The PDK used here is ASAP7 with modified .lib files: the timing, capacitance and power values were changed, while the .lef, .gds and wire RC files are unchanged. All results below are for the modified .lib, and differ from what the original PDK gives.

`src/rtl/pcie_pipe_pkg.sv`:
```
// Shared PIPE definitions for the RX and TX data blocks: generation codes,
// special symbols, sync header values and default per-generation widths.
package pcie_pipe_pkg;

  localparam logic [2:0] GEN1 = 3'd1;
  localparam logic [2:0] GEN2 = 3'd2;
  localparam logic [2:0] GEN3 = 3'd3;
  localparam logic [2:0] GEN4 = 3'd4;
  localparam logic [2:0] GEN5 = 3'd5;

  localparam logic [7:0] COM_SYMBOL = 8'hBC;

  localparam logic [1:0] SYNC_HDR_DATA = 2'b10;
  localparam logic [1:0] SYNC_HDR_OS   = 2'b01;

  localparam int PIPE_WIDTH_GEN1 = 8;
  localparam int PIPE_WIDTH_GEN2 = 8;
  localparam int PIPE_WIDTH_GEN3 = 16;
  localparam int PIPE_WIDTH_GEN4 = 32;
  localparam int PIPE_WIDTH_GEN5 = 32;

  // Index of the last beat of a 32-bit word for a given PIPE width (N-1).
  function automatic logic [1:0] last_beat_of(input int width);
    case (width)
      8:       last_beat_of = 2'd3;
      16:      last_beat_of = 2'd1;
      default: last_beat_of = 2'd0;
    endcase
  endfunction

endpackage

```
`src/rtl/pipe_rx_byte_packer.sv`:
```
// Packs 8/16/32-bit PIPE beats into 32-bit words; flush and realign both
// restart the word so the current beat lands in lane group 0.
module pipe_rx_byte_packer
  import pcie_pipe_pkg::*;
(
  input  logic        pclk,
  input  logic        reset,
  input  logic        flush_i,
  input  logic        realign_i,
  input  logic        accept_i,
  input  logic [1:0]  last_beat_i,
  input  logic [31:0] data_i,
  input  logic [3:0]  k_i,
  output logic        word_done_o,
  output logic [31:0] word_o,
  output logic [3:0]  word_k_o,
  output logic [1:0]  beat_cnt_o
);

  logic [1:0]  beat_cnt_q, beat_cnt_d;
  logic [31:0] acc_q, acc_d;
  logic [3:0]  acc_k_q, acc_k_d;
  logic [1:0]  base_cnt;
  logic [31:0] merged;
  logic [3:0]  merged_k;
  logic        restart;

  always_comb begin
    restart  = flush_i || realign_i;
    base_cnt = restart ? 2'd0 : beat_cnt_q;
    merged   = restart ? 32'd0 : acc_q;
    merged_k = restart ? 4'd0 : acc_k_q;
    if (accept_i) begin
      case (last_beat_i)
        2'd3: begin
          merged[{base_cnt, 3'b000} +: 8] = data_i[7:0];
          merged_k[base_cnt]              = k_i[0];
        end
        2'd1: begin
          merged[{base_cnt[0], 4'b0000} +: 16] = data_i[15:0];
          merged_k[{base_cnt[0], 1'b0} +: 2]   = k_i[1:0];
        end
        default: begin
          merged   = data_i;
          merged_k = k_i;
        end
      endcase
    end
    word_done_o = accept_i && (base_cnt == last_beat_i);
    if (word_done_o) begin
      beat_cnt_d = 2'd0;
      acc_d      = 32'd0;
      acc_k_d    = 4'd0;
    end else begin
      beat_cnt_d = accept_i ? base_cnt + 2'd1 : base_cnt;
      acc_d      = merged;
      acc_k_d    = merged_k;
    end
  end

  assign word_o     = merged;
  assign word_k_o   = merged_k;
  assign beat_cnt_o = beat_cnt_q;

  always_ff @(posedge pclk or posedge reset) begin
    if (reset) begin
      beat_cnt_q <= 2'd0;
      acc_q      <= 32'd0;
      acc_k_q    <= 4'd0;
    end else begin
      beat_cnt_q <= beat_cnt_d;
      acc_q      <= acc_d;
      acc_k_q    <= acc_k_d;
    end
  end

endmodule

```
`src/rtl/pipe_rx_data.sv`:
```
// Receive-side PIPE data path: qualifies PHY beats, realigns on COM or block
// start, and hands registered 32-bit words to the descrambler.
module pipe_rx_data
  import pcie_pipe_pkg::*;
#(
  parameter int pipe_width_gen1 = PIPE_WIDTH_GEN1,
  parameter int pipe_width_gen2 = PIPE_WIDTH_GEN2,
  parameter int pipe_width_gen3 = PIPE_WIDTH_GEN3,
  parameter int pipe_width_gen4 = PIPE_WIDTH_GEN4,
  parameter int pipe_width_gen5 = PIPE_WIDTH_GEN5
) (
  input  logic        pclk,
  input  logic        reset,
  input  logic [2:0]  generation,
  input  logic [31:0] RxData,
  input  logic [3:0]  RxDataK,
  input  logic        RxValid,
  input  logic        RxDataValid,
  input  logic        RxStartBlock,
  input  logic [1:0]  RxSyncHeader,
  output logic [31:0] descramblerDataIn,
  output logic [3:0]  descramblerDataK,
  output logic        descramblerDataValid,
  output logic        descramblerStartBlock,
  output logic [1:0]  descramblerSyncHeader,
  output logic        alignErr
);

  logic [2:0]  gen_q;
  logic [1:0]  sync_hdr_q, sync_hdr_d;
  logic        sb_pend_q, sb_pend_d;
  logic [31:0] data_q;
  logic [3:0]  data_k_q;
  logic        valid_q, start_block_q, align_err_q;
  logic [1:0]  sync_out_q;

  logic        gen_ok, gen3p, is_com, accept, realign, flush;
  logic        sb_beat, word_sb, align_err_d;
  logic [1:0]  last_beat;
  logic        word_done;
  logic [31:0] word;
  logic [3:0]  word_k;
  logic [1:0]  beat_cnt;

  always_comb begin
    case (generation)
      GEN1:    last_beat = last_beat_of(pipe_width_gen1);
      GEN2:    last_beat = last_beat_of(pipe_width_gen2);
      GEN3:    last_beat = last_beat_of(pipe_width_gen3);
      GEN4:    last_beat = last_beat_of(pipe_width_gen4);
      GEN5:    last_beat = last_beat_of(pipe_width_gen5);
      default: last_beat = 2'd0;
    endcase
  end

  // Any flush (lock loss, speed change, bad speed) overrides realign error reporting.
  always_comb begin
    gen_ok      = (generation >= GEN1) && (generation <= GEN5);
    gen3p       = generation >= GEN3;
    is_com      = (RxData[7:0] == COM_SYMBOL) && RxDataK[0];
    accept      = RxValid && gen_ok && (!gen3p || RxDataValid);
    realign     = accept && (gen3p ? RxStartBlock : is_com);
    flush       = !RxValid || !gen_ok || (generation != gen_q);
    sb_beat     = realign && gen3p;
    align_err_d = realign && !flush && (beat_cnt != 2'd0);
    sync_hdr_d  = sb_beat ? RxSyncHeader : sync_hdr_q;
    word_sb     = sb_beat || (sb_pend_q && !flush && !realign);
    if (word_done)            sb_pend_d = 1'b0;
    else if (sb_beat)         sb_pend_d = 1'b1;
    else if (flush || realign) sb_pend_d = 1'b0;
    else                      sb_pend_d = sb_pend_q;
  end

  pipe_rx_byte_packer u_packer (
    .pclk        (pclk),
    .reset       (reset),
    .flush_i     (flush),
    .realign_i   (realign),
    .accept_i    (accept),
    .last_beat_i (last_beat),
    .data_i      (RxData),
    .k_i         (RxDataK),
    .word_done_o (word_done),
    .word_o      (word),
    .word_k_o    (word_k),
    .beat_cnt_o  (beat_cnt)
  );

  always_ff @(posedge pclk or posedge reset) begin
    if (reset) begin
      gen_q         <= 3'd0;
      sync_hdr_q    <= 2'd0;
      sb_pend_q     <= 1'b0;
      data_q        <= 32'd0;
      data_k_q      <= 4'd0;
      valid_q       <= 1'b0;
      start_block_q <= 1'b0;
      sync_out_q    <= 2'd0;
      align_err_q   <= 1'b0;
    end else begin
      gen_q         <= generation;
      sync_hdr_q    <= sync_hdr_d;
      sb_pend_q     <= sb_pend_d;
      valid_q       <= word_done;
      start_block_q <= word_done && word_sb;
      align_err_q   <= align_err_d;
      if (word_done) begin
        data_q     <= word;
        data_k_q   <= word_k;
        sync_out_q <= sync_hdr_d;
      end
    end
  end

  assign descramblerDataIn     = data_q;
  assign descramblerDataK      = data_k_q;
  assign descramblerDataValid  = valid_q;
  assign descramblerStartBlock = start_block_q;
  assign descramblerSyncHeader = sync_out_q;
  assign alignErr              = align_err_q;

endmodule

```
`config.mk`:
```
export PLATFORM = asap7
export DESIGN_NAME = pipe_rx_data
export DESIGN_NICKNAME = d
export VERILOG_FILES = /design/src/rtl/pcie_pipe_pkg.sv /design/src/rtl/pipe_rx_byte_packer.sv /design/src/rtl/pipe_rx_data.sv
export SDC_FILE = /design/constraint.sdc
export NUM_CORES = 1
export LEC_CHECK = 0
export ABC_AREA = 1
export BUFFER_PORTS_ARGS = -buffer_cell BUFx2_ASAP7_75t_R
export CORE_ASPECT_RATIO = 1.2
export CORE_MARGIN = 2.5
export CORE_UTILIZATION = 60
export CORNER = WC
export DETAILED_ROUTE_END_ITERATION = 6
export PLACE_DENSITY_LB_ADDON = 0.08
export SLEW_MARGIN = 20
export SYNTH_ARGS = -nofsm -noshare
export SYNTH_HDL_FRONTEND = slang
export SYNTH_SLANG_ARGS = --single-unit
export WC_NLDM_LIB_FILES = /design/modified/asap7sc7p5t_AO_RVT_SS_nldm_211120.lib /design/modified/asap7sc7p5t_INVBUF_RVT_SS_nldm_220122.lib /design/modified/asap7sc7p5t_OA_RVT_SS_nldm_211120.lib /design/modified/asap7sc7p5t_SIMPLE_RVT_SS_nldm_211120.lib /design/modified/asap7sc7p5t_SEQ_RVT_SS_nldm_220123.lib
```
`constraint.sdc`:
```
# times in ps, capacitances in fF
create_clock -name pclk -period 920 [get_ports pclk]
set_clock_uncertainty 15 [all_clocks]
set_input_delay 92 -clock pclk [delete_from_list [all_inputs] [get_ports pclk]]
set_output_delay 92 -clock pclk [all_outputs]
set_load 10 [all_outputs]
```
`asap7_excerpts/config.mk`:
```
# From asap7/config.mk (excerpt)
# A value set with ?= is a default, which the design's own settings replace.
export DONT_USE_CELLS          = *x1p*_ASAP7* *xp*_ASAP7*
export DONT_USE_CELLS          += SDF* ICG*
export IO_PLACER_H             ?= M4
export IO_PLACER_V             ?= M5
export PLACE_DENSITY ?= 0.60
export MIN_ROUTING_LAYER       ?= M2
export MIN_CLK_ROUTING_LAYER   ?= M4
export MAX_ROUTING_LAYER       ?= M7
```
`asap7_excerpts/tech.lef`:
```
# From asap7/lef/asap7_tech_1x_201209.lef (excerpt)
LAYER M1
  TYPE ROUTING ;
  DIRECTION VERTICAL ;
  PITCH 0.036 ;
  WIDTH 0.018 ;
END M1
LAYER M2
  TYPE ROUTING ;
  DIRECTION HORIZONTAL ;
  WIDTH 0.018 ;
  PITCH 0.045 0.036 ;
END M2
LAYER M3
  TYPE ROUTING ;
  DIRECTION VERTICAL ;
  PITCH 0.036 ;
  WIDTH 0.018 ;
END M3
LAYER M4
  TYPE ROUTING ;
  DIRECTION HORIZONTAL ;
  PITCH 0.048 ;
  WIDTH 0.024 ;
END M4
LAYER M5
  TYPE ROUTING ;
  DIRECTION VERTICAL ;
  PITCH 0.048 ;
  WIDTH 0.024 ;
END M5
LAYER M6
  TYPE ROUTING ;
  DIRECTION HORIZONTAL ;
  PITCH 0.064 ;
  WIDTH 0.032 ;
END M6
LAYER M7
  TYPE ROUTING ;
  DIRECTION VERTICAL ;
  PITCH 0.064 ;
  WIDTH 0.032 ;
  TYPE ROUTING ;
  DIRECTION VERTICAL ;
END M7
# From asap7/lef/asap7sc7p5t_28_R_1x_220121a.lef (excerpt)
SITE asap7sc7p5t
  CLASS CORE ;
  SIZE 0.054 BY 0.270 ;
END asap7sc7p5t
```
`asap7_excerpts/setRC.tcl`:
```
# From asap7/setRC.tcl (excerpt)
# Resistance in kohm and capacitance in fF, per um of wire. Final timing uses extracted values instead.
set_layer_rc -layer M2 -resistance 4.62311E-02 -capacitance 1.84542E-01
set_layer_rc -layer M3 -resistance 3.63251E-02 -capacitance 1.53955E-01
set_layer_rc -layer M4 -resistance 2.03083E-02 -capacitance 1.89434E-01
set_layer_rc -layer M5 -resistance 1.93005E-02 -capacitance 1.71593E-01
set_layer_rc -layer M6 -resistance 1.18619E-02 -capacitance 1.76146E-01
set_layer_rc -layer M7 -resistance 1.25311E-02 -capacitance 1.47030E-01
set_wire_rc -signal -resistance 3.23151E-02 -capacitance 1.73323E-01
set_wire_rc -clock -resistance 5.13971E-02 -capacitance 1.44549E-01
```
`asap7_excerpts/modified/cells.lib`:
```
/* Modified .lib (not the original ASAP7 values) */
/* An excerpt, not the whole library; the values are the modified ones that the flow read. Cells:
   for some kinds of gate, the type with the most total area after synthesis of the first run. Some
   cells of the worst setup path after layout of the first run are included. Delay tables are given
   for some arcs of that path, cut to the rows and columns near its slews and loads. Where several
   tables fit an arc's edges, the slowest sets its delay; tables that set no delay on this path are
   left out. Further tables are examples, with their first few index points only. Units and nominal
   conditions, the same in each file, are given once. Everything else is left out. */
/* /design/modified/asap7sc7p5t_AO_RVT_SS_nldm_211120.lib (modified) */
library (asap7sc7p5t_AO_RVT_SS_nldm_211120) {
  delay_model : table_lookup;
  capacitive_load_unit (1,ff);
  leakage_power_unit : "1pW";
  time_unit : "1ps";
  voltage_unit : "1V";
  input_threshold_pct_fall : 50;
  input_threshold_pct_rise : 50;
  nom_voltage : 0.63;
  output_threshold_pct_fall : 50;
  output_threshold_pct_rise : 50;
  slew_lower_threshold_pct_fall : 10;
  slew_lower_threshold_pct_rise : 10;
  slew_upper_threshold_pct_fall : 90;
  slew_upper_threshold_pct_rise : 90;
  lu_table_template (delay_template_7x7_x1) {
    variable_1 : input_net_transition;
    variable_2 : total_output_net_capacitance;
  }
  cell (AO21x1_ASAP7_75t_R) {
    area : 0.08748;
    leakage_power () {
      value : 2106.15;
    }
    pin (Y) {
      direction : output;
      function : "(A1 * A2) + (B)";
      max_capacitance : 46.08;
      timing () {
        related_pin : "A1";
        timing_sense : positive_unate;
        timing_type : combinational;
        cell_rise (delay_template_7x7_x1) {
          index_1 ("5, 10");
          index_2 ("0.72, 1.44");
          values ( \
            "36.7956, 44.6255", \
            "38.6786, 46.513" \
          );
        }
      }
    }
    pin (A1) {
      direction : input;
      capacitance : 0.463055;
    }
    pin (A2) {
      direction : input;
      capacitance : 0.475427;
    }
    pin (B) {
      direction : input;
      capacitance : 0.476227;
    }
  }
}
/* /design/modified/asap7sc7p5t_INVBUF_RVT_SS_nldm_220122.lib (modified) */
library (asap7sc7p5t_INVBUF_RVT_SS_nldm_211120) {
  lu_table_template (delay_template_7x7_x1) {
    variable_1 : input_net_transition;
    variable_2 : total_output_net_capacitance;
  }
  cell (BUFx2_ASAP7_75t_R) {
    area : 0.0729;
    leakage_power () {
      value : 1867.04;
    }
    pin (Y) {
      direction : output;
      function : "A";
      max_capacitance : 92.16;
      timing () {
        related_pin : "A";
        timing_sense : positive_unate;
        timing_type : combinational;
        cell_rise (delay_template_7x7_x1) {
          index_1 ("40, 80");
          index_2 ("5.76, 11.52, 23.04, 46.08");
          values ( \
            "58.9088, 80.1199, 122.312, 206.468", \
            "70.8417, 92.2023, 134.256, 218.405" \
          );
        }
      }
    }
    pin (A) {
      direction : input;
      capacitance : 0.572345;
    }
  }
  cell (INVx1_ASAP7_75t_R) {
    area : 0.04374;
    leakage_power () {
      value : 784.945;
    }
    pin (Y) {
      direction : output;
      function : "!A";
      max_capacitance : 46.08;
      timing () {
        related_pin : "A";
        timing_sense : negative_unate;
        timing_type : combinational;
        cell_rise (delay_template_7x7_x1) {
          index_1 ("5, 10");
          index_2 ("0.72, 1.44");
          values ( \
            "13.8111, 20.3264", \
            "16.2706, 22.8309" \
          );
        }
      }
    }
    pin (A) {
      direction : input;
      capacitance : 0.526677;
    }
  }
}
/* /design/modified/asap7sc7p5t_OA_RVT_SS_nldm_211120.lib (modified) */
library (asap7sc7p5t_OA_RVT_SS_nldm_211120) {
  lu_table_template (delay_template_7x7_x1) {
    variable_1 : input_net_transition;
    variable_2 : total_output_net_capacitance;
  }
  power_lut_template (power_template_7x7_x1) {
    variable_1 : input_transition_time;
    variable_2 : total_output_net_capacitance;
  }
  cell (OAI21x1_ASAP7_75t_R) {
    area : 0.11664;
    leakage_power () {
      value : 2443.79;
    }
    pin (Y) {
      direction : output;
      function : "(!A1 * !A2) + (!B)";
      max_capacitance : 46.08;
      timing () {
        related_pin : "A2";
        timing_sense : negative_unate;
        timing_type : combinational;
        cell_fall (delay_template_7x7_x1) {
          index_1 ("20, 40, 80");
          index_2 ("2.88, 5.76, 11.52");
          values ( \
            "24.5321, 37.1609, 62.2959", \
            "29.7873, 42.5537, 67.5374", \
            "38.1555, 52.697, 78.3975" \
          );
        }
      }
      internal_power () {
        related_pin : "B";
        when : "(!A1 * A2)";
        rise_power (power_template_7x7_x1) {
          index_1 ("5, 10, 20");
          index_2 ("0.72, 1.44, 2.88");
          values ( \
            "0.17441, 0.176592, 0.178507", \
            "0.17131, 0.173487, 0.176574", \
            "0.167129, 0.170062, 0.17212" \
          );
        }
      }
    }
    pin (A1) {
      direction : input;
      capacitance : 1.30586;
    }
    pin (A2) {
      direction : input;
      capacitance : 1.11045;
    }
    pin (B) {
      direction : input;
      capacitance : 1.4828;
    }
  }
}
/* /design/modified/asap7sc7p5t_SIMPLE_RVT_SS_nldm_211120.lib (modified) */
library (asap7sc7p5t_SIMPLE_RVT_SS_nldm_211120) {
  lu_table_template (delay_template_7x7_x1) {
    variable_1 : input_net_transition;
    variable_2 : total_output_net_capacitance;
  }
  power_lut_template (power_template_7x7_x1) {
    variable_1 : input_transition_time;
    variable_2 : total_output_net_capacitance;
  }
  cell (AND3x1_ASAP7_75t_R) {
    area : 0.08748;
    leakage_power () {
      value : 1628.42;
    }
    pin (Y) {
      direction : output;
      function : "(A * B * C)";
      max_capacitance : 46.08;
      timing () {
        related_pin : "A";
        timing_sense : positive_unate;
        timing_type : combinational;
        cell_rise (delay_template_7x7_x1) {
          index_1 ("5, 10, 20");
          index_2 ("0.72, 1.44, 2.88");
          values ( \
            "52.7517, 62.348, 78.9962", \
            "54.7429, 64.2826, 80.9784", \
            "59.3072, 68.875, 85.559" \
          );
        }
      }
    }
    pin (A) {
      direction : input;
      capacitance : 0.696808;
    }
    pin (B) {
      direction : input;
      capacitance : 0.649139;
    }
    pin (C) {
      direction : input;
      capacitance : 0.648136;
    }
  }
  cell (NAND3x1_ASAP7_75t_R) {
    area : 0.16038;
    leakage_power () {
      value : 898.225;
    }
    pin (Y) {
      direction : output;
      function : "(!A) + (!B) + (!C)";
      max_capacitance : 46.08;
      timing () {
        related_pin : "C";
        timing_sense : negative_unate;
        timing_type : combinational;
        cell_fall (delay_template_7x7_x1) {
          index_1 ("10, 20, 40");
          index_2 ("2.88, 5.76");
          values ( \
            "34.2564, 52.3606", \
            "37.9787, 56.112", \
            "44.1545, 62.4886" \
          );
        }
      }
    }
    pin (A) {
      direction : input;
      capacitance : 1.37404;
    }
    pin (B) {
      direction : input;
      capacitance : 1.33507;
    }
    pin (C) {
      direction : input;
      capacitance : 1.27598;
    }
  }
  cell (NOR2x1_ASAP7_75t_R) {
    area : 0.08748;
    leakage_power () {
      value : 1271.38;
    }
    pin (Y) {
      direction : output;
      function : "(!A * !B)";
      max_capacitance : 46.08;
      timing () {
        related_pin : "B";
        timing_sense : negative_unate;
        timing_type : combinational;
        cell_rise (delay_template_7x7_x1) {
          index_1 ("40, 80, 160");
          index_2 ("0.72, 1.44, 2.88, 5.76");
          values ( \
            "26.0264, 34.1146, 46.9396, 70.2513", \
            "32.2787, 42.9166, 60.2767, 86.7712", \
            "39.2405, 53.7521, 76.8869, 112.056" \
          );
        }
      }
      internal_power () {
        related_pin : "B";
        rise_power (power_template_7x7_x1) {
          index_1 ("5, 10, 20");
          index_2 ("0.72, 1.44");
          values ( \
            "0.0931128, 0.0944679", \
            "0.0906162, 0.0922418", \
            "0.0886023, 0.0899246" \
          );
        }
      }
    }
    pin (A) {
      direction : input;
      capacitance : 1.21286;
    }
    pin (B) {
      direction : input;
      capacitance : 1.23279;
    }
  }
  cell (OR2x2_ASAP7_75t_R) {
    area : 0.08748;
    leakage_power () {
      value : 2324.83;
    }
    pin (Y) {
      direction : output;
      function : "(A) + (B)";
      max_capacitance : 92.16;
      timing () {
        related_pin : "A";
        timing_sense : positive_unate;
        timing_type : combinational;
        cell_rise (delay_template_7x7_x1) {
          index_1 ("5, 10");
          index_2 ("1.44, 2.88");
          values ( \
            "42.4075, 51.0336", \
            "45.4688, 54.0867" \
          );
        }
      }
    }
    pin (A) {
      direction : input;
      capacitance : 0.619675;
    }
    pin (B) {
      direction : input;
      capacitance : 0.637736;
    }
  }
  cell (TIEHIx1_ASAP7_75t_R) {
    area : 0.04374;
    leakage_power () {
      value : 1.37679;
    }
    pin (H) {
      direction : output;
      function : "1";
    }
  }
  cell (XOR2x2_ASAP7_75t_R) {
    area : 0.16038;
    leakage_power () {
      value : 3851.09;
    }
    pin (Y) {
      direction : output;
      function : "(A * !B) + (!A * B)";
      max_capacitance : 92.16;
      timing () {
        related_pin : "A";
        timing_sense : negative_unate;
        timing_type : combinational;
        when : "B";
        cell_rise (delay_template_7x7_x1) {
          index_1 ("40, 80");
          index_2 ("1.44, 2.88");
          values ( \
            "73.3118, 80.7951", \
            "84.4887, 91.9666" \
          );
        }
      }
    }
    pin (A) {
      direction : input;
      capacitance : 0.991288;
    }
    pin (B) {
      direction : input;
      capacitance : 1.05435;
    }
  }
}
/* /design/modified/asap7sc7p5t_SEQ_RVT_SS_nldm_220123.lib (modified) */
library (asap7sc7p5t_SEQ_RVT_SS_nldm_220123) {
  lu_table_template (delay_template_7x7) {
    variable_1 : input_net_transition;
    variable_2 : total_output_net_capacitance;
  }
  power_lut_template (passive_power_template_7x1) {
    variable_1 : input_transition_time;
  }
  cell (DFFASRHQNx1_ASAP7_75t_R) {
    area : 0.37908;
    leakage_power () {
      value : 3924.3;
    }
    pin (QN) {
      direction : output;
      function : "IQN";
      max_capacitance : 46.08;
      timing () {
        related_pin : "CLK";
        timing_sense : non_unate;
        timing_type : rising_edge;
        cell_fall (delay_template_7x7) {
          index_1 ("20, 40, 80");
          index_2 ("0.72, 1.44, 2.88");
          values ( \
            "115.078, 127.608, 146.64", \
            "124.331, 136.86, 155.905", \
            "139.092, 151.669, 170.716" \
          );
        }
      }
    }
    pin (CLK) {
      direction : input;
      capacitance : 0.47738;
      internal_power () {
        when : "(!D * !RESETN * !SETN * !QN)";
        rise_power (passive_power_template_7x1) {
          index_1 ("5, 10, 20");
          values ( \
            "0.146465, 0.14538, 0.143662" \
          );
        }
      }
    }
    pin (D) {
      direction : input;
      capacitance : 0.580592;
    }
    pin (RESETN) {
      direction : input;
      capacitance : 0.774428;
    }
    pin (SETN) {
      direction : input;
      capacitance : 1.12905;
    }
    ff (IQN,IQNN) {
      clear : "!SETN";
      clocked_on : "CLK";
      next_state : "!D";
      preset : "!RESETN";
    }
  }
}
```
# results with the modified .lib
==> After elaboration in Yosys (flattened, before gate mapping) <==
Index checks and enable logic that the tools add are counted.
{ "totals": {"register_bits": 85, "inputBits": 46, "output_inout_bits": 41, "elab_cells": 84} }
{ "op_classes": {"add_sub_neg": 4, "order_cmp": 5, "eq_ne": 8, "shifts": 6, "mux": 23, "n_reduce_logical": 26} }
{ "ops": {"columns": ["cell", "n"], "rows": [
  ["32-bit 2-to-1 mux", 3],
  ["32-bit bitwise mux", 2],
  ["32-bit one-hot mux with 2 select lines", 1],
  ["16-bit by 7-bit variable shift with 32-bit output (first input constant)", 1],
  ["8-bit by 7-bit variable shift with 32-bit output (first input constant)", 1],
  ["16-bit by 7-bit indexed part select with 32-bit output", 1],
  ["8-bit by 7-bit indexed part select with 32-bit output", 1],
  ["5-bit negation with 7-bit output", 2],
  ["1-bit logical AND", 13],
  ["4-bit 2-to-1 mux", 3],
  ["4-bit bitwise mux", 2],
  ["8-bit equality test (second input constant)", 1],
  ["2-bit 2-to-1 mux", 4],
  ["4-bit one-hot mux with 2 select lines", 1],
  ["3-bit by 2-bit equality test with 1-bit output (second input constant)", 2],
  ["1-bit logical NOT", 5],
  ["1-bit logical OR", 5],
  ["1-bit 2-to-1 mux", 5],
  ["2-bit negation with 4-bit output", 1],
  ["2-bit one-hot mux with 2 select lines", 1],
  ["2-bit by 4-bit variable shift with 4-bit output (first input constant)", 1],
  ["2-bit by 4-bit indexed part select with 4-bit output", 1],
  ["3-bit by 1-bit equality test with 1-bit output (second input constant)", 1],
  ["3-bit by 1-bit >= comparator with 1-bit output (second input constant)", 1],
  ["13 further kinds", 13]
]} }

==> Depth between registers and ports, before layout <==
Gate-level depths: netlist of the first run.
{ "logic_depth": {"depth_word": 15, "depth_mapped": 14, "depth_no_buf": 13} }

==> By module <==
From an unflattened synthesis of the first run, not the netlist that was laid out.
{ "unflattened": {"hier_cells": 613, "area_unflattened_um2": 79.330} }
{ "by_module_without_submodules": {"columns": ["module", "n_inst", "cells_each", "area_per_inst_um2", "seq_area_each_um2"], "rows": [
  ["pipe_rx_byte_packer", 1, 391, 47.152, 14.405],
  ["pipe_rx_data", 1, 222, 32.178, 17.817]
]} }

==> Worst setup path after synthesis of the first run <==
OpenSTA, ideal clock, no wires.
{ "synth_path": {"path_type": "input port to flip-flop", "startpoint": "input port generation[1]", "endpoint": "register data_q[16], in the netlist descramblerDataIn[16]", "setup_ps": 52.6, "t_arrival_ps": 811.1, "t_required_ps": 852.4, "setup_slack_ps": 41.2, "path_stages": 13, "n_path_buf": 3, "cell_sequence": "BUFx3 -> INVx2 -> OAI21x1 -> NAND2x1 -> NAND3x1 -> OAI21x1 -> NOR2x2 -> XOR2x2 -> NAND2x2 -> BUFx3 -> BUFx2 -> OAI21x1 -> OAI21x1"} }
{ "synth_via": {"elab_chain_len": 12, "word_cells_on_any_way": 36, "cone_classes": "add/sub: 2; order compare: 3; eq/ne: 7; shift: 4; mux: 8; reduce/logical: 12"} }
{ "synth_rtl": {"columns": ["item", "line", "source"], "rows": [
  ["start: declaration", "pipe_rx_data.sv:14", "input logic [2:0] generation,"],
  ["3-bit by 1-bit >= comparator with 1-bit output (tied with other cells)", "pipe_rx_data.sv:58", "gen_ok = (generation >= GEN1) && (generation <= GEN5);"],
  ["1-bit logical AND or 1-bit logical NOT (tied branches)", "pipe_rx_data.sv:58, pipe_rx_data.sv:61", null],
  ["1-bit logical NOT (tied with other cells)", "pipe_rx_data.sv:63", "flush = !RxValid || !gen_ok || (generation != gen_q);"],
  ["1-bit logical OR or 1-bit logical AND (tied branches)", "pipe_rx_data.sv:63, pipe_rx_data.sv:61", null],
  ["1-bit logical OR or 1-bit logical AND (tied branches)", "pipe_rx_data.sv:63, pipe_rx_data.sv:62", null],
  ["1-bit logical OR", "pipe_rx_byte_packer.sv:29", "restart = flush_i || realign_i;"],
  ["2-bit 2-to-1 mux", "pipe_rx_byte_packer.sv:30", "base_cnt = restart ? 2'd0 : beat_cnt_q;"],
  ["5-bit negation with 7-bit output, on equally long branches", "pipe_rx_byte_packer.sv:40, pipe_rx_byte_packer.sv:36", null],
  ["16-bit by 7-bit indexed part select with 32-bit output (tied with other cells)", "pipe_rx_byte_packer.sv:40", "merged[{base_cnt[0], 4'b0000} +: 16] = data_i[15:0];"],
  ["32-bit bitwise mux, on equally long branches", "pipe_rx_byte_packer.sv:40, pipe_rx_byte_packer.sv:36", null],
  ["32-bit one-hot mux with 2 select lines", "pipe_rx_byte_packer.sv:34", "case (last_beat_i)"],
  ["32-bit 2-to-1 mux", "pipe_rx_byte_packer.sv:33", "if (accept_i) begin"],
  ["end signal: assignment", "pipe_rx_data.sv:108", "data_q <= word;"],
  ["end: declaration", "pipe_rx_data.sv:32", "logic [31:0] data_q;"]
]} }
Parallel ways exist; a longest one is shown, timed or not.
A chain may end at the register's enable or synchronous reset.

==> Worst setup path in the final report of the first run <==
{ "layout_path": {"startpoint": "register gen_q[1]", "endpoint": "register u_packer.acc_q[30]"} }
{ "layout_via": {"elab_chain_len": 10, "word_cells_on_any_way": 18, "cone_classes": "add/sub: 2; eq/ne: 2; shift: 4; mux: 7; reduce/logical: 3"} }
{ "layout_rtl": {"columns": ["item", "line", "source"], "rows": [
  ["start: declaration", "pipe_rx_data.sv:29", "logic [2:0] gen_q;"],
  ["start signal: assignment", "pipe_rx_data.sv:101", "gen_q <= generation;"],
  ["3-bit != test *", "pipe_rx_data.sv:63", null],
  ["1-bit logical OR *", "pipe_rx_data.sv:63", null],
  ["1-bit logical OR *", "pipe_rx_byte_packer.sv:29", null],
  ["2-bit 2-to-1 mux", "pipe_rx_byte_packer.sv:30", null],
  ["5-bit negation with 7-bit output, on equally long branches", "pipe_rx_byte_packer.sv:40, pipe_rx_byte_packer.sv:36", null],
  ["16-bit by 7-bit indexed part select with 32-bit output (tied with other cells)", "pipe_rx_byte_packer.sv:40", null],
  ["32-bit bitwise mux, on equally long branches", "pipe_rx_byte_packer.sv:40, pipe_rx_byte_packer.sv:36", null],
  ["32-bit one-hot mux with 2 select lines", "pipe_rx_byte_packer.sv:34", null],
  ["32-bit 2-to-1 mux", "pipe_rx_byte_packer.sv:33", null],
  ["32-bit 2-to-1 mux *", "pipe_rx_byte_packer.sv:50", "if (word_done_o) begin"],
  ["via u_packer.acc_d[30]", "pipe_rx_byte_packer.sv:21", "logic [31:0] acc_q, acc_d;"],
  ["end signal: assignment", "pipe_rx_byte_packer.sv:68", "acc_q <= 32'd0;"],
  ["end signal: assignment", "pipe_rx_byte_packer.sv:72", "acc_q <= acc_d;"],
  ["end: declaration", "pipe_rx_byte_packer.sv:21", null]
]} }
The timed path passes the listed nets; every way through them passes the cells marked *.

==> Cells and area after synthesis of the first run, for the excerpt's cell types <==
{ "synth_cell_usage": {"columns": ["cell", "n", "area_um2"], "rows": [
  ["DFFASRHQNx1", 85, 32.222],
  ["OAI21x1", 216, 25.194],
  ["NOR2x1", 124, 10.848],
  ["INVx1", 103, 4.505],
  ["BUFx2", 54, 3.937],
  ["AO21x1", 28, 2.449],
  ["AND3x1", 12, 1.050],
  ["XOR2x2", 6, 0.962],
  ["NAND3x1", 5, 0.802],
  ["OR2x2", 2, 0.175],
  ["TIEHIx1", 1, 0.044],
  ["other types (13)", 141, 17.671],
  ["total", 777, 99.858]
]} }

==> Cell delays on the worst setup path of the routed design of the first run <==
With extracted wires. A load is pins plus wire; the timer also models wire resistance, so a delay can differ from the table's value at that load.
{ "layout_launch": {"path_type": "flip-flop to flip-flop", "launch_clock_arrival_ps": 115.2} }
{ "layout_arcs": {"columns": ["cell", "arc", "edge_in_out", "wire_delay_in_ps", "in_slew_ps", "fanout", "load_fF", "cell_delay_ps", "out_arrival_ps"], "rows": [
  ["DFFASRHQNx1", "CLK to QN", "rise to fall", 0.0, 49.1, 1, 1.41, 139.7, 254.9],
  ["XOR2x2", "A to Y", "fall to rise", 0.2, 59.1, 1, 1.49, 78.9, 334.0],
  ["NAND3x1", "C to Y", "rise to fall", 0.2, 26.3, 2, 3.59, 44.2, 378.3],
  ["NOR2x1", "B to Y", "fall to rise", 0.5, 62.0, 1, 1.54, 40.0, 418.7],
  ["OAI21x1", "B to Y", "rise to fall", 0.1, 51.7, 3, 5.17, 46.7, 465.5],
  ["BUFx10", "A to Y", "fall to fall", 0.1, 62.7, 4, 7.61, 61.3, 526.9],
  ["BUFx24", "A to Y", "fall to fall", 0.4, 23.5, 37, 54.24, 56.1, 583.5],
  ["BUFx24", "A to Y", "fall to fall", 16.6, 74.8, 36, 52.97, 75.4, 675.5],
  ["NOR3x1", "A to Y", "fall to rise", 12.2, 66.5, 1, 0.59, 28.8, 716.5],
  ["BUFx2", "A to Y", "rise to rise", 0.0, 43.0, 9, 13.22, 86.1, 802.6],
  ["NOR2x1", "B to Y", "rise to fall", 2.3, 119.0, 1, 1.41, 52.3, 857.3],
  ["NOR2x1", "A to Y", "fall to rise", 0.2, 52.9, 1, 1.56, 39.0, 896.5],
  ["OAI21x1", "A2 to Y", "rise to fall", 0.2, 45.9, 2, 3.05, 31.7, 928.4],
  ["NOR2x1", "B to Y", "fall to rise", 0.2, 41.7, 1, 0.86, 27.8, 956.4]
]} }
{ "layout_path_end": {"t_arrival_ps": 956.5, "t_required_ps": 982.5, "setup_slack_ps": 26.0} }

# results with the modified .lib
==> qor.txt, run 1 <==
total global-route track usage: 9.22%
CTS clk-pin slew, worst paths: 49 ps
Area Growth Syn to Fin: 15.7%
LEAKAGE: 1260 nW
Routability Congestion: 0.607
sequential area share after synthesis: 32.3%
Worst Hold Launch: RxSyncHeader[1]
Max stage delay cell, worst path: DFFASRHQNx1
H-tree levels: 3
commonest non-fill, non-tap cell in the layout: OAI21x1
Post-CTS Setup Inserts: 0
Die Y: 19.1 um
Die W: 16.8 um
Post-Layout Inst Area: 116 um^2
Layout Nets: 992
Port Buffers: 86
Cell Rows: 51
switching power: 0.000123 W
Syn Inst Count: 777
clk buf depth: 2
worst min path class: in2reg
actual slew at the worst max-slew pin: 241 ps
CTS buffer count: 9
synthesized area per cell: 0.129 um^2
CP Cell Sequence: XOR2x2 > NAND3x1 > NOR2x1 > OAI21x1 > BUFx10 > BUFx24 > BUFx24 > NOR3x1 > BUFx2 > NOR2x1 > NOR2x1 > OAI21x1 > NOR2x1
Hold Vio Cnt, Final: 0
MaxCap Viol Count: 0
final wirelength: 2440 um
routed wl M3: 1280 um
CP endpoint kind: register
wire length on M2: 743 um
largest net degree at the start of global routing: 76
RSZ-0062 raised after global routing: no
clock power share: 22.1%
vias per cell: 7.11
Critical path origin: gen_q[1]
Root Driver: BUFx4
number of remaining DRC errors: 0
Tcrit/Tclk final: 97.2%
Slew Viols, Final: 0
Starting Density: 61.9%
Max Freq: 1120 MHz
clock sink count: 85
drt wl/cell: 2.32 um
Crit path max-delay family: buffers and inverters
initial DRC count: 193
Clock Latency Late Sink: 116 ps
Pwr Total: 0.000207 W
Vias: 7492
crit-path max cell delay: 140 ps
Tmin final: 894 ps
yosys warns: 1
crit path kind: reg2reg
Post-DRT Antenna Nets: 0
Int Pwr: 0.0000825 W
CP max FO: 37
most used cell, CP: NOR2x1
Inserted Diodes: 0
most frequent cells in the layout: 216 x OAI21x1, 124 x NOR2x1, 116 x BUFx2
first-pass GRT wire length: 3790 um
Max rail drop VDD: 0.000638 V
synthesis-stage register bit count: 85
crit path buf inv count: 4
DP HPWL: 1810 um
IO Count: 87
Startpoint Class: register
Crit path arrival time: 956 ps
DR pass1 iterations: 4
gr ovfl total: 0
share of cells above drive strength 1: 24.3%
combinational fraction of design power: 50.8%
die area: 321 um^2
Post-Syn Area: 99.9 um^2
pwr dens: 1790 nW/um^2
M4 wire length: 298 um
run status: complete, no violations
Synth cell types: 24
floorplan core area: 161 um^2
sequential share of power: 27.1%
Final setup viols: 0
placed cell areas: 111 um^2
worst r2r src: gen_q[1]
vias in the first global route: 7047
Worst EP required: 983 ps
switch share: 59.5%
CTS tree: built
max_slew headroom: 24.7%
layer usage:
layer	up-vias	track usage, %	part of all wire [%]
M7	-	0	0
M6	0	0	0
M5	0	2.99	4.8
M4	83	3.19	12
M3	501	19.8	52
M2	4121	18.7	30
M1	2787	-	-
Yosys cell counts, drive strengths merged:
library cell | count | area, um^2
NOR2 | 136 | 12.6
OA21 | 42 | 4.29
OAI21 | 216 | 25.2
AND3 | 12 | 1.05
BUF | 63 | 4.87
OA211 | 1 | 0.117
OA31 | 1 | 0.219
AOI22 | 2 | 0.292
NOR3 | 41 | 6.58
AOI21 | 20 | 2.33
OR2 | 2 | 0.175
TIEHI | 1 | 0.0437
DFFASRHQN | 85 | 32.2
XOR2 | 6 | 0.962
NAND3 | 5 | 0.802
INV | 108 | 4.80
AO21 | 28 | 2.45
NAND2 | 8 | 0.875
worst reg2reg max path, stage by stage, from the launching register on:
cell	delay (ps)
DFFASRHQNx1	140
XOR2x2	79
NAND3x1	44
NOR2x1	40
OAI21x1	47
BUFx10	61
BUFx24	57
BUFx24	92
NOR3x1	41
BUFx2	86
NOR2x1	55
NOR2x1	39
OAI21x1	32
NOR2x1	28
power groups by stage:
stage	registers [W]	logic (W)	clock network, W
6_report	0.0000560	0.000105	0.0000458
3_5_place_dp	0.0000574	0.000104	0
3_3_place_gp	0.0000571	0.000103	0
2_1_floorplan	0.0000567	0.0000877	0
5_1_grt	0.0000565	0.000110	0.0000489
4_1_cts	0.0000560	0.000105	0.0000462
flip-flops by register name, summed over array words and instances (netlist names):
register               flops
descramblerDataValid       1
gen_q                      3
u_packer.acc_q            32
descramblerDataIn         32
alignErr                   1
descramblerDataK           4
u_packer.beat_cnt_o        2
u_packer.acc_k_q           4
sb_pend_q                  1
descramblerStartBlock      1
descramblerSyncHeader      2
sync_hdr_q                 2
per-stage QoR:
step	utilization, %	hold slack [ps]	setup TNS, ps	setup slack [ps]	instances
2_1_floorplan	-	51.7	0	41.2	861
3_3_place_gp	69.0	95.0	0	13.5	1021
3_5_place_dp	69.1	96.4	-4.98	-3.70	1021
4_1_cts	70.3	6.39	0	42.0	1044
5_1_grt	71.6	2.86	0	0.766	1053
6_report	71.6	12.1	0	26.0	1053
layout make-up:
type,count,area [um^2]
clock inverters,7,0.598
well taps,102,2.97
tie cells,85,3.72
repair buffers,137,12.1
clock buffers,9,0.919
inverters,108,5.07
multi-input cells,520,57.9
flip-flops and latches,85,32.2
fillers,861,45.9
what timing repair did:
action	CTS	global route
resized for setup	0	1
setup endpoints to repair	0	4
hold endpoints to repair	5	15
hold buffers	7	2
logic make-up (layout without fill, tap and decap cells):
group | Yosys count | in the layout | share of synthesized area, %
and+or+nand+nor | 204 | 204 | 22.1
AOI/OAI and AO/OA | 310 | 310 | 34.9
buffers and inverters | 171 | 261 | 9.68
DFF | 85 | 85 | 32.3
other | 1 | 85 | 0.0438
xor gates and xnor gates | 6 | 6 | 0.964
worst paths after layout:
kind | endpoint | slack (ps) | cells after the start
worst max-delay path | u_packer.acc_q[30] | 26 | 13
worst min-delay path | descramblerSyncHeader[1] | 12 | 4
worst max register to register | u_packer.acc_q[30] | 26 | 13
worst min register to register | descramblerDataIn[29] | 114 | 3
max in group asynchronous | u_packer.acc_q[29] | 664 | 5
min in group asynchronous | descramblerStartBlock | 23 | 4
Power figures use the tool's default switching activity.
==> run 2: changes to the inputs <==
--- a/config.mk
+++ b/config.mk
@@ -9,11 +9,10 @@
 export BUFFER_PORTS_ARGS = -buffer_cell BUFx2_ASAP7_75t_R
 export CORE_ASPECT_RATIO = 1.2
 export CORE_MARGIN = 2.5
-export CORE_UTILIZATION = 60
+export CORE_UTILIZATION = 30
 export CORNER = WC
 export DETAILED_ROUTE_END_ITERATION = 6
 export PLACE_DENSITY_LB_ADDON = 0.08
-export SLEW_MARGIN = 20
 export SYNTH_ARGS = -nofsm -noshare
 export SYNTH_HDL_FRONTEND = slang
 export SYNTH_SLANG_ARGS = --single-unit
# results with the modified .lib
==> qor.txt, run 2 (same netlist as run 1, synthesis figures left out) <==
Tcrit/Tclk final: 88.6% (was 97.2%)
Layout Nets: 1004 (was 992)
vias in the first global route: 6837 (was 7047)
worst r2r src: gen_q[0] (was gen_q[1])
total global-route track usage: 6.45% (was 9.22%)
first-pass GRT wire length: 4230 um (was 3790 um)
most frequent cells in the layout: 216 x OAI21x1, 129 x BUFx2, 124 x NOR2x1 (was 216 x OAI21x1, 124 x NOR2x1, 116 x BUFx2)
Crit path arrival time: 878 ps (was 956 ps)
run status: complete, no violations (unchanged)
Final setup viols: 0 (unchanged)
Register-to-Register Path Depth: 12 (was 13)
commonest non-fill, non-tap cell in the layout: OAI21x1 (unchanged)
IO Count: 87 (unchanged)
Max rail drop VDD: 0.000791 V (was 0.000638 V)
die area: 541 um^2 (was 321 um^2)
vias per cell: 6.64 (was 7.11)
r2r endpoint: descramblerDataK[1] (was u_packer.acc_q[30])
Clock Latency Late Sink: 120 ps (was 116 ps)
Post-CTS Setup Inserts: 0 (unchanged)
MaxCap Viol Count: 0 (unchanged)
clock sink count: 85 (unchanged)
max_slew headroom: 20.1% (was 24.7%)
Max Freq: 1230 MHz (was 1120 MHz)
Slew Viols, Final: 0 (unchanged)
DR pass1 iterations: 3 (was 4)
largest net degree at the start of global routing: 41 (was 76)
routed wl M3: 1420 um (was 1280 um)
post_cts resized: 0 (unchanged)
Reg2Reg Setup Slack: 105 ps (was 26 ps)
share of cells above drive strength 1: 25.2% (was 24.3%)
CP endpoint kind: register (unchanged)
number of remaining DRC errors: 0 (unchanged)
tightest hold margin: 18.7 ps (was 12.1 ps)
DP HPWL: 2170 um (was 1810 um)
CP max FO: 12 (was 37)
Post-DRT Antenna Nets: 0 (unchanged)
crit path kind: reg2reg (unchanged)
clk buf depth: 2 (unchanged)
max layer used: M5 (unchanged)
Hold Vio Cnt, Final: 0 (unchanged)
H-tree levels: 3 (unchanged)
Port Buffers: 86 (unchanged)
Starting Density: 30.6% (was 61.9%)
RSZ-0062 raised after global routing: no (unchanged)
drt wl/cell: 2.58 um (was 2.32 um)
Setup TNS: 0 ps (unchanged)
gr ovfl total: 0 (unchanged)
M4 wire length: 199 um (was 298 um)
pwr dens: 1810 nW/um^2 (was 1790 nW/um^2)
initial DRC count: 95 (was 193)
Die Y: 25.0 um (was 19.1 um)
wire length on M2: 1140 um (was 743 um)
Area Growth Syn to Fin: 17.5% (was 15.7%)
CTS clk-pin slew, worst paths: 56 ps (was 49 ps)
Worst EP required: 983 ps (about the same)
Tmin final: 815 ps (was 894 ps)
worst min path class: in2async (was in2reg)
Root Driver: BUFx4 (unchanged)
Inserted Diodes: 0 (unchanged)
CTS tree: built (unchanged)
Cell Rows: 73 (was 51)
Vias: 7366 (was 7492)
CTS Hold Bufs: 10 (was 7)
Startpoint Class: register (unchanged)
LEAKAGE: 1250 nW (was 1260 nW)
actual slew at the worst max-slew pin: 256 ps (was 241 ps)
CTS buffer count: 9 (unchanged)
floorplan core area: 327 um^2 (was 161 um^2)
Pwr Total: 0.000213 W (was 0.000207 W)
final wirelength: 2860 um (was 2440 um)
Routability Congestion: 0.556 (was 0.607)
Die W: 21.7 um (was 16.8 um)
==> run 2: cell types whose count changed in the layout (fill, tap and decap cells not counted) <==
cell          previous run  this run
CKINVDCx6p67             0         1
BUFx8                    1         0
INVx3                    6         2
BUFx10                   2         1
CKINVDCx5p33             0         1
BUFx24                   3         1
BUFx5                    3         2
INVx6                    3         5
BUFx3                    8        11
BUFx12                   1         0
BUFx6f                   3         5
BUFx2                  116       129
==> run 2: metal layers <==
metal	GRT usage, %	vias up
M1	-	2811
M2	14.4	4259
M3	13.2	235
M4	2.03	61
M5	1.69	0
M6	0	0
M7	0	-
==> run 2: final cells by class <==
class                           count  area [um^2]
Fill cell                        1787          209
Multi-Input combinational cell    520         57.9
Sequential cell                    85         32.2
Timing Repair Buffer              149         12.0
Inverter                          108         5.06
Tap cell                          146         4.26
Tie cell                           85         3.72
Clock inverter                      7         1.22
Clock buffer                        9        0.919
==> run 2: critical path: stages (launching register included) <==
cell and delay (ps):
DFFASRHQNx1 138, XOR2x2 69, NAND3x1 63, NOR2x1 51, OAI21x1 43, NOR2x2 41
BUFx5 75, INVx2 73, BUFx2 81, NOR2x1 40, OAI21x1 28, OAI21x1 30
OAI21x1 23
==> run 2: power breakdown <==
group / leakage, nW / total [W] / internal (W) / switching [W]
logic: 1050 / 0.000105 / 0.0000197 / 0.0000847
registers: 169 / 0.0000559 / 0.0000507 / 0.00000504
clock network: 30.4 / 0.0000515 / 0.0000131 / 0.0000384
total: 1250 / 0.000213 / 0.0000834 / 0.000128
==> run 2: how the worst max path moves through the flow <==
stage                  start                    end  slack [ps]  cells after the start
6_report            gen_q[0]    descramblerDataK[1]         105                     12
2_1_floorplan  generation[1]  descramblerDataIn[16]          41                     13
3_5_place_dp   generation[2]    descramblerDataK[1]          34                     14
4_1_cts             gen_q[0]    descramblerDataK[1]         102                     12
5_1_grt             gen_q[1]    descramblerDataK[1]          71                     12
3_3_place_gp   generation[2]    u_packer.acc_k_q[1]          46                     14
==> run 2: per-stage QoR <==
stage	utilization, %	worst slack (ps)	instance area (um^2)	std cells
finish	35.9	105	117	1109
global route	35.9	71.1	117	1109
global placement	35.0	46.4	114	1083
floorplan	-	41.2	104	861
detailed placement	35.0	34.4	114	1083
CTS	35.9	102	117	1109
==> run 3: changes to the inputs <==
==> constraint.sdc (replaced) <==
# times in ps, capacitances in fF
create_clock -name pclk -period 1050 [get_ports pclk]
set_clock_uncertainty 15 [all_clocks]
set_input_delay 105 -clock pclk [delete_from_list [all_inputs] [get_ports pclk]]
set_output_delay 105 -clock pclk [all_outputs]
set_load 10 [all_outputs]
# results with the modified .lib
==> qor.txt, run 3 (same netlist as run 1, synthesis figures left out) <==
run status: complete, no violations (unchanged)
vias in the first global route: 6770 (was 6837)
placed cell areas: 112 um^2 (was 114 um^2)
wire length on M2: 1160 um (was 1140 um)
Setup TNS: 0 ps (unchanged)
CP Cell Sequence: BUFx2 > BUFx2 > BUFx2 > OAI21x1 > INVx2 > OAI21x1 > NOR2x1 > OAI21x1 > NOR2x2 > BUFx6f > INVx2 > BUFx3 > NOR2x1 > OAI21x1 > OAI21x1 > NOR2x1 (was XOR2x2 > NAND3x1 > NOR2x1 > OAI21x1 > NOR2x2 > BUFx5 > INVx2 > BUFx2 > NOR2x1 > OAI21x1 > OAI21x1 > OAI21x1)
Port Buffers: 86 (unchanged)
Worst EP required: 1107 ps (was 983 ps)
share of cells above drive strength 1: 23.2% (was 25.2%)
Starting Density: 30.6% (unchanged)
vias per cell: 6.73 (was 6.64)
DR pass1 iterations: 2 (was 3)
switching power: 0.000109 W (was 0.000128 W)
most used cell, CP: OAI21x1 (unchanged)
Vias: 7291 (was 7366)
Hold EP: descramblerSyncHeader[0]
Tmin final: 876 ps
H-tree levels: 3 (unchanged)
dpl ws: 96.8 ps (was 34.4 ps)
CTS clk-pin slew, worst paths: 50 ps (was 56 ps)
crit path kind: in2reg (was reg2reg)
largest net degree at the start of global routing: 59 (was 41)
Root Driver: BUFx4 (unchanged)
max layer used: M5 (unchanged)
Final setup viols: 0 (unchanged)
routed wl M3: 1430 um (was 1420 um)
drt wl/cell: 2.65 um (was 2.58 um)
Reg2Reg Setup Slack: 184 ps (was 105 ps)
max_slew headroom: 16.9% (was 20.1%)
Post-Layout Inst Area: 114 um^2 (was 117 um^2)
CTS Hold Bufs: 6 (was 10)
Area Growth Syn to Fin: 14.5% (was 17.5%)
die area: 541 um^2 (unchanged)
Slew Viols, Final: 0 (unchanged)
switch share: 60.1% (was 60.2%)
CTS tree: built (unchanged)
clk buf depth: 2 (unchanged)
DP HPWL: 2090 um (was 2170 um)
Hold Vio Cnt, Final: 0 (unchanged)
Die Y: 25.0 um (unchanged)
sequential share of power: 26.9% (was 26.3%)
Post-CTS Setup Inserts: 0 (unchanged)
Max Freq: 1140 MHz
Tcrit/Tclk final: 83.4%
actual slew at the worst max-slew pin: 266 ps (was 256 ps)
Crit path arrival time: 933 ps (was 878 ps)
Startpoint Class: input port (was register)
number of remaining DRC errors: 0 (unchanged)
hold path cells: 4
clock sink count: 85 (unchanged)
Int Pwr: 0.0000714 W (was 0.0000834 W)
initial DRC count: 94 (was 95)
floorplan core area: 327 um^2 (unchanged)
Max stage delay cell, worst path: INVx2 (was DFFASRHQNx1)
IO Count: 87 (unchanged)
combinational fraction of design power: 50.3% (was 49.6%)
post_cts resized: 0 (unchanged)
Worst Hold Launch: RxSyncHeader[0]
Post-DRT Antenna Nets: 0 (unchanged)
MaxCap Viol Count: 0 (unchanged)
r2r endpoint: u_packer.acc_q[13] (was descramblerDataK[1])
Layout Nets: 979 (was 1004)
Inserted Diodes: 0 (unchanged)
Die W: 21.7 um (unchanged)
clock power share: 22.9% (was 24.2%)
CP endpoint kind: register (unchanged)
Cell Rows: 73 (unchanged)
commonest non-fill, non-tap cell in the layout: OAI21x1 (unchanged)
crit-path max cell delay: 93 ps (was 138 ps)
Register-to-Register Path Depth: 12 (unchanged)
CP max FO: 25 (was 12)
most frequent cells in the layout: 216 x OAI21x1, 124 x NOR2x1, 112 x BUFx2 (was 216 x OAI21x1, 129 x BUFx2, 124 x NOR2x1)
CTS buffer count: 9 (unchanged)
gr ovfl total: 0 (unchanged)
pwr dens: 1590 nW/um^2 (was 1810 nW/um^2)
M4 wire length: 179 um (was 199 um)
worst r2r src: gen_q[1] (was gen_q[0])
Final Worst Setup Slack: 174 ps (was 105 ps)
post-layout util: 35.0% (was 35.9%)
first-pass GRT wire length: 4230 um (about the same)
Max rail drop VDD: 0.000480 V (was 0.000791 V)
total global-route track usage: 6.46% (was 6.45%)
Clock Latency Late Sink: 120 ps (about the same)
Pwr Total: 0.000182 W (was 0.000213 W)
final wirelength: 2870 um (was 2860 um)
LEAKAGE: 1190 nW (was 1250 nW)
RSZ-0062 raised after global routing: no (unchanged)
Routability Congestion: 0.542 (was 0.556)
worst min path class: in2reg (was in2async)
==> run 3: critical path, delay by kind of cell <==
family	cells	cell delay, ps
buffers and inverters	7	406
AO/OA/AOI/OAI	5	233
AND/OR/NAND/NOR	4	169
==> run 3: worst max-delay path by stage <==
stage                                       end  depth (start not counted)          start
after floorplan           descramblerDataIn[16]                         13  generation[1]
after global placement       u_packer.acc_q[11]                         13  generation[2]
after detailed placement      u_packer.acc_q[9]                         13  generation[2]
after CTS                     u_packer.acc_q[9]                         14  generation[2]
after global routing         u_packer.acc_q[10]                         16  generation[1]
final                        u_packer.acc_q[13]                         16  generation[1]
==> run 3: per-layer routing <==
metal  up-vias  track usage (%)
M7           -                0
M6           0                0
M5           0             1.83
M4          59             2.05
M3         233             13.3
M2        4238             14.1
M1        2761                -
==> run 3: layout make-up <==
class                           count  area, um^2
Inverter                          108        5.06
Clock buffer                        9       0.919
Multi-Input combinational cell    520        57.9
Fill cell                        1789         212
Timing Repair Buffer              124        9.62
Tie cell                           85        3.72
Sequential cell                    85        32.2
Tap cell                          146        4.26
Clock inverter                      7       0.598
==> run 3: through the flow <==
stage	hold WS [ps]	cells
CTS	4.53	1083
global route	10.3	1084
finish	21.8	1084
global placement	108	1061
detailed placement	109	1061
floorplan	64.7	861
==> run 3: power by group through the flow <==
stage / sequential, W / combinational (W) / clock (W)
3_5_place_dp: 0.0000500 / 0.0000926 / 0
3_3_place_gp: 0.0000501 / 0.0000925 / 0
4_1_cts: 0.0000489 / 0.0000930 / 0.0000428
2_1_floorplan: 0.0000497 / 0.0000770 / 0
5_1_grt: 0.0000494 / 0.0000966 / 0.0000456
6_report: 0.0000488 / 0.0000915 / 0.0000416
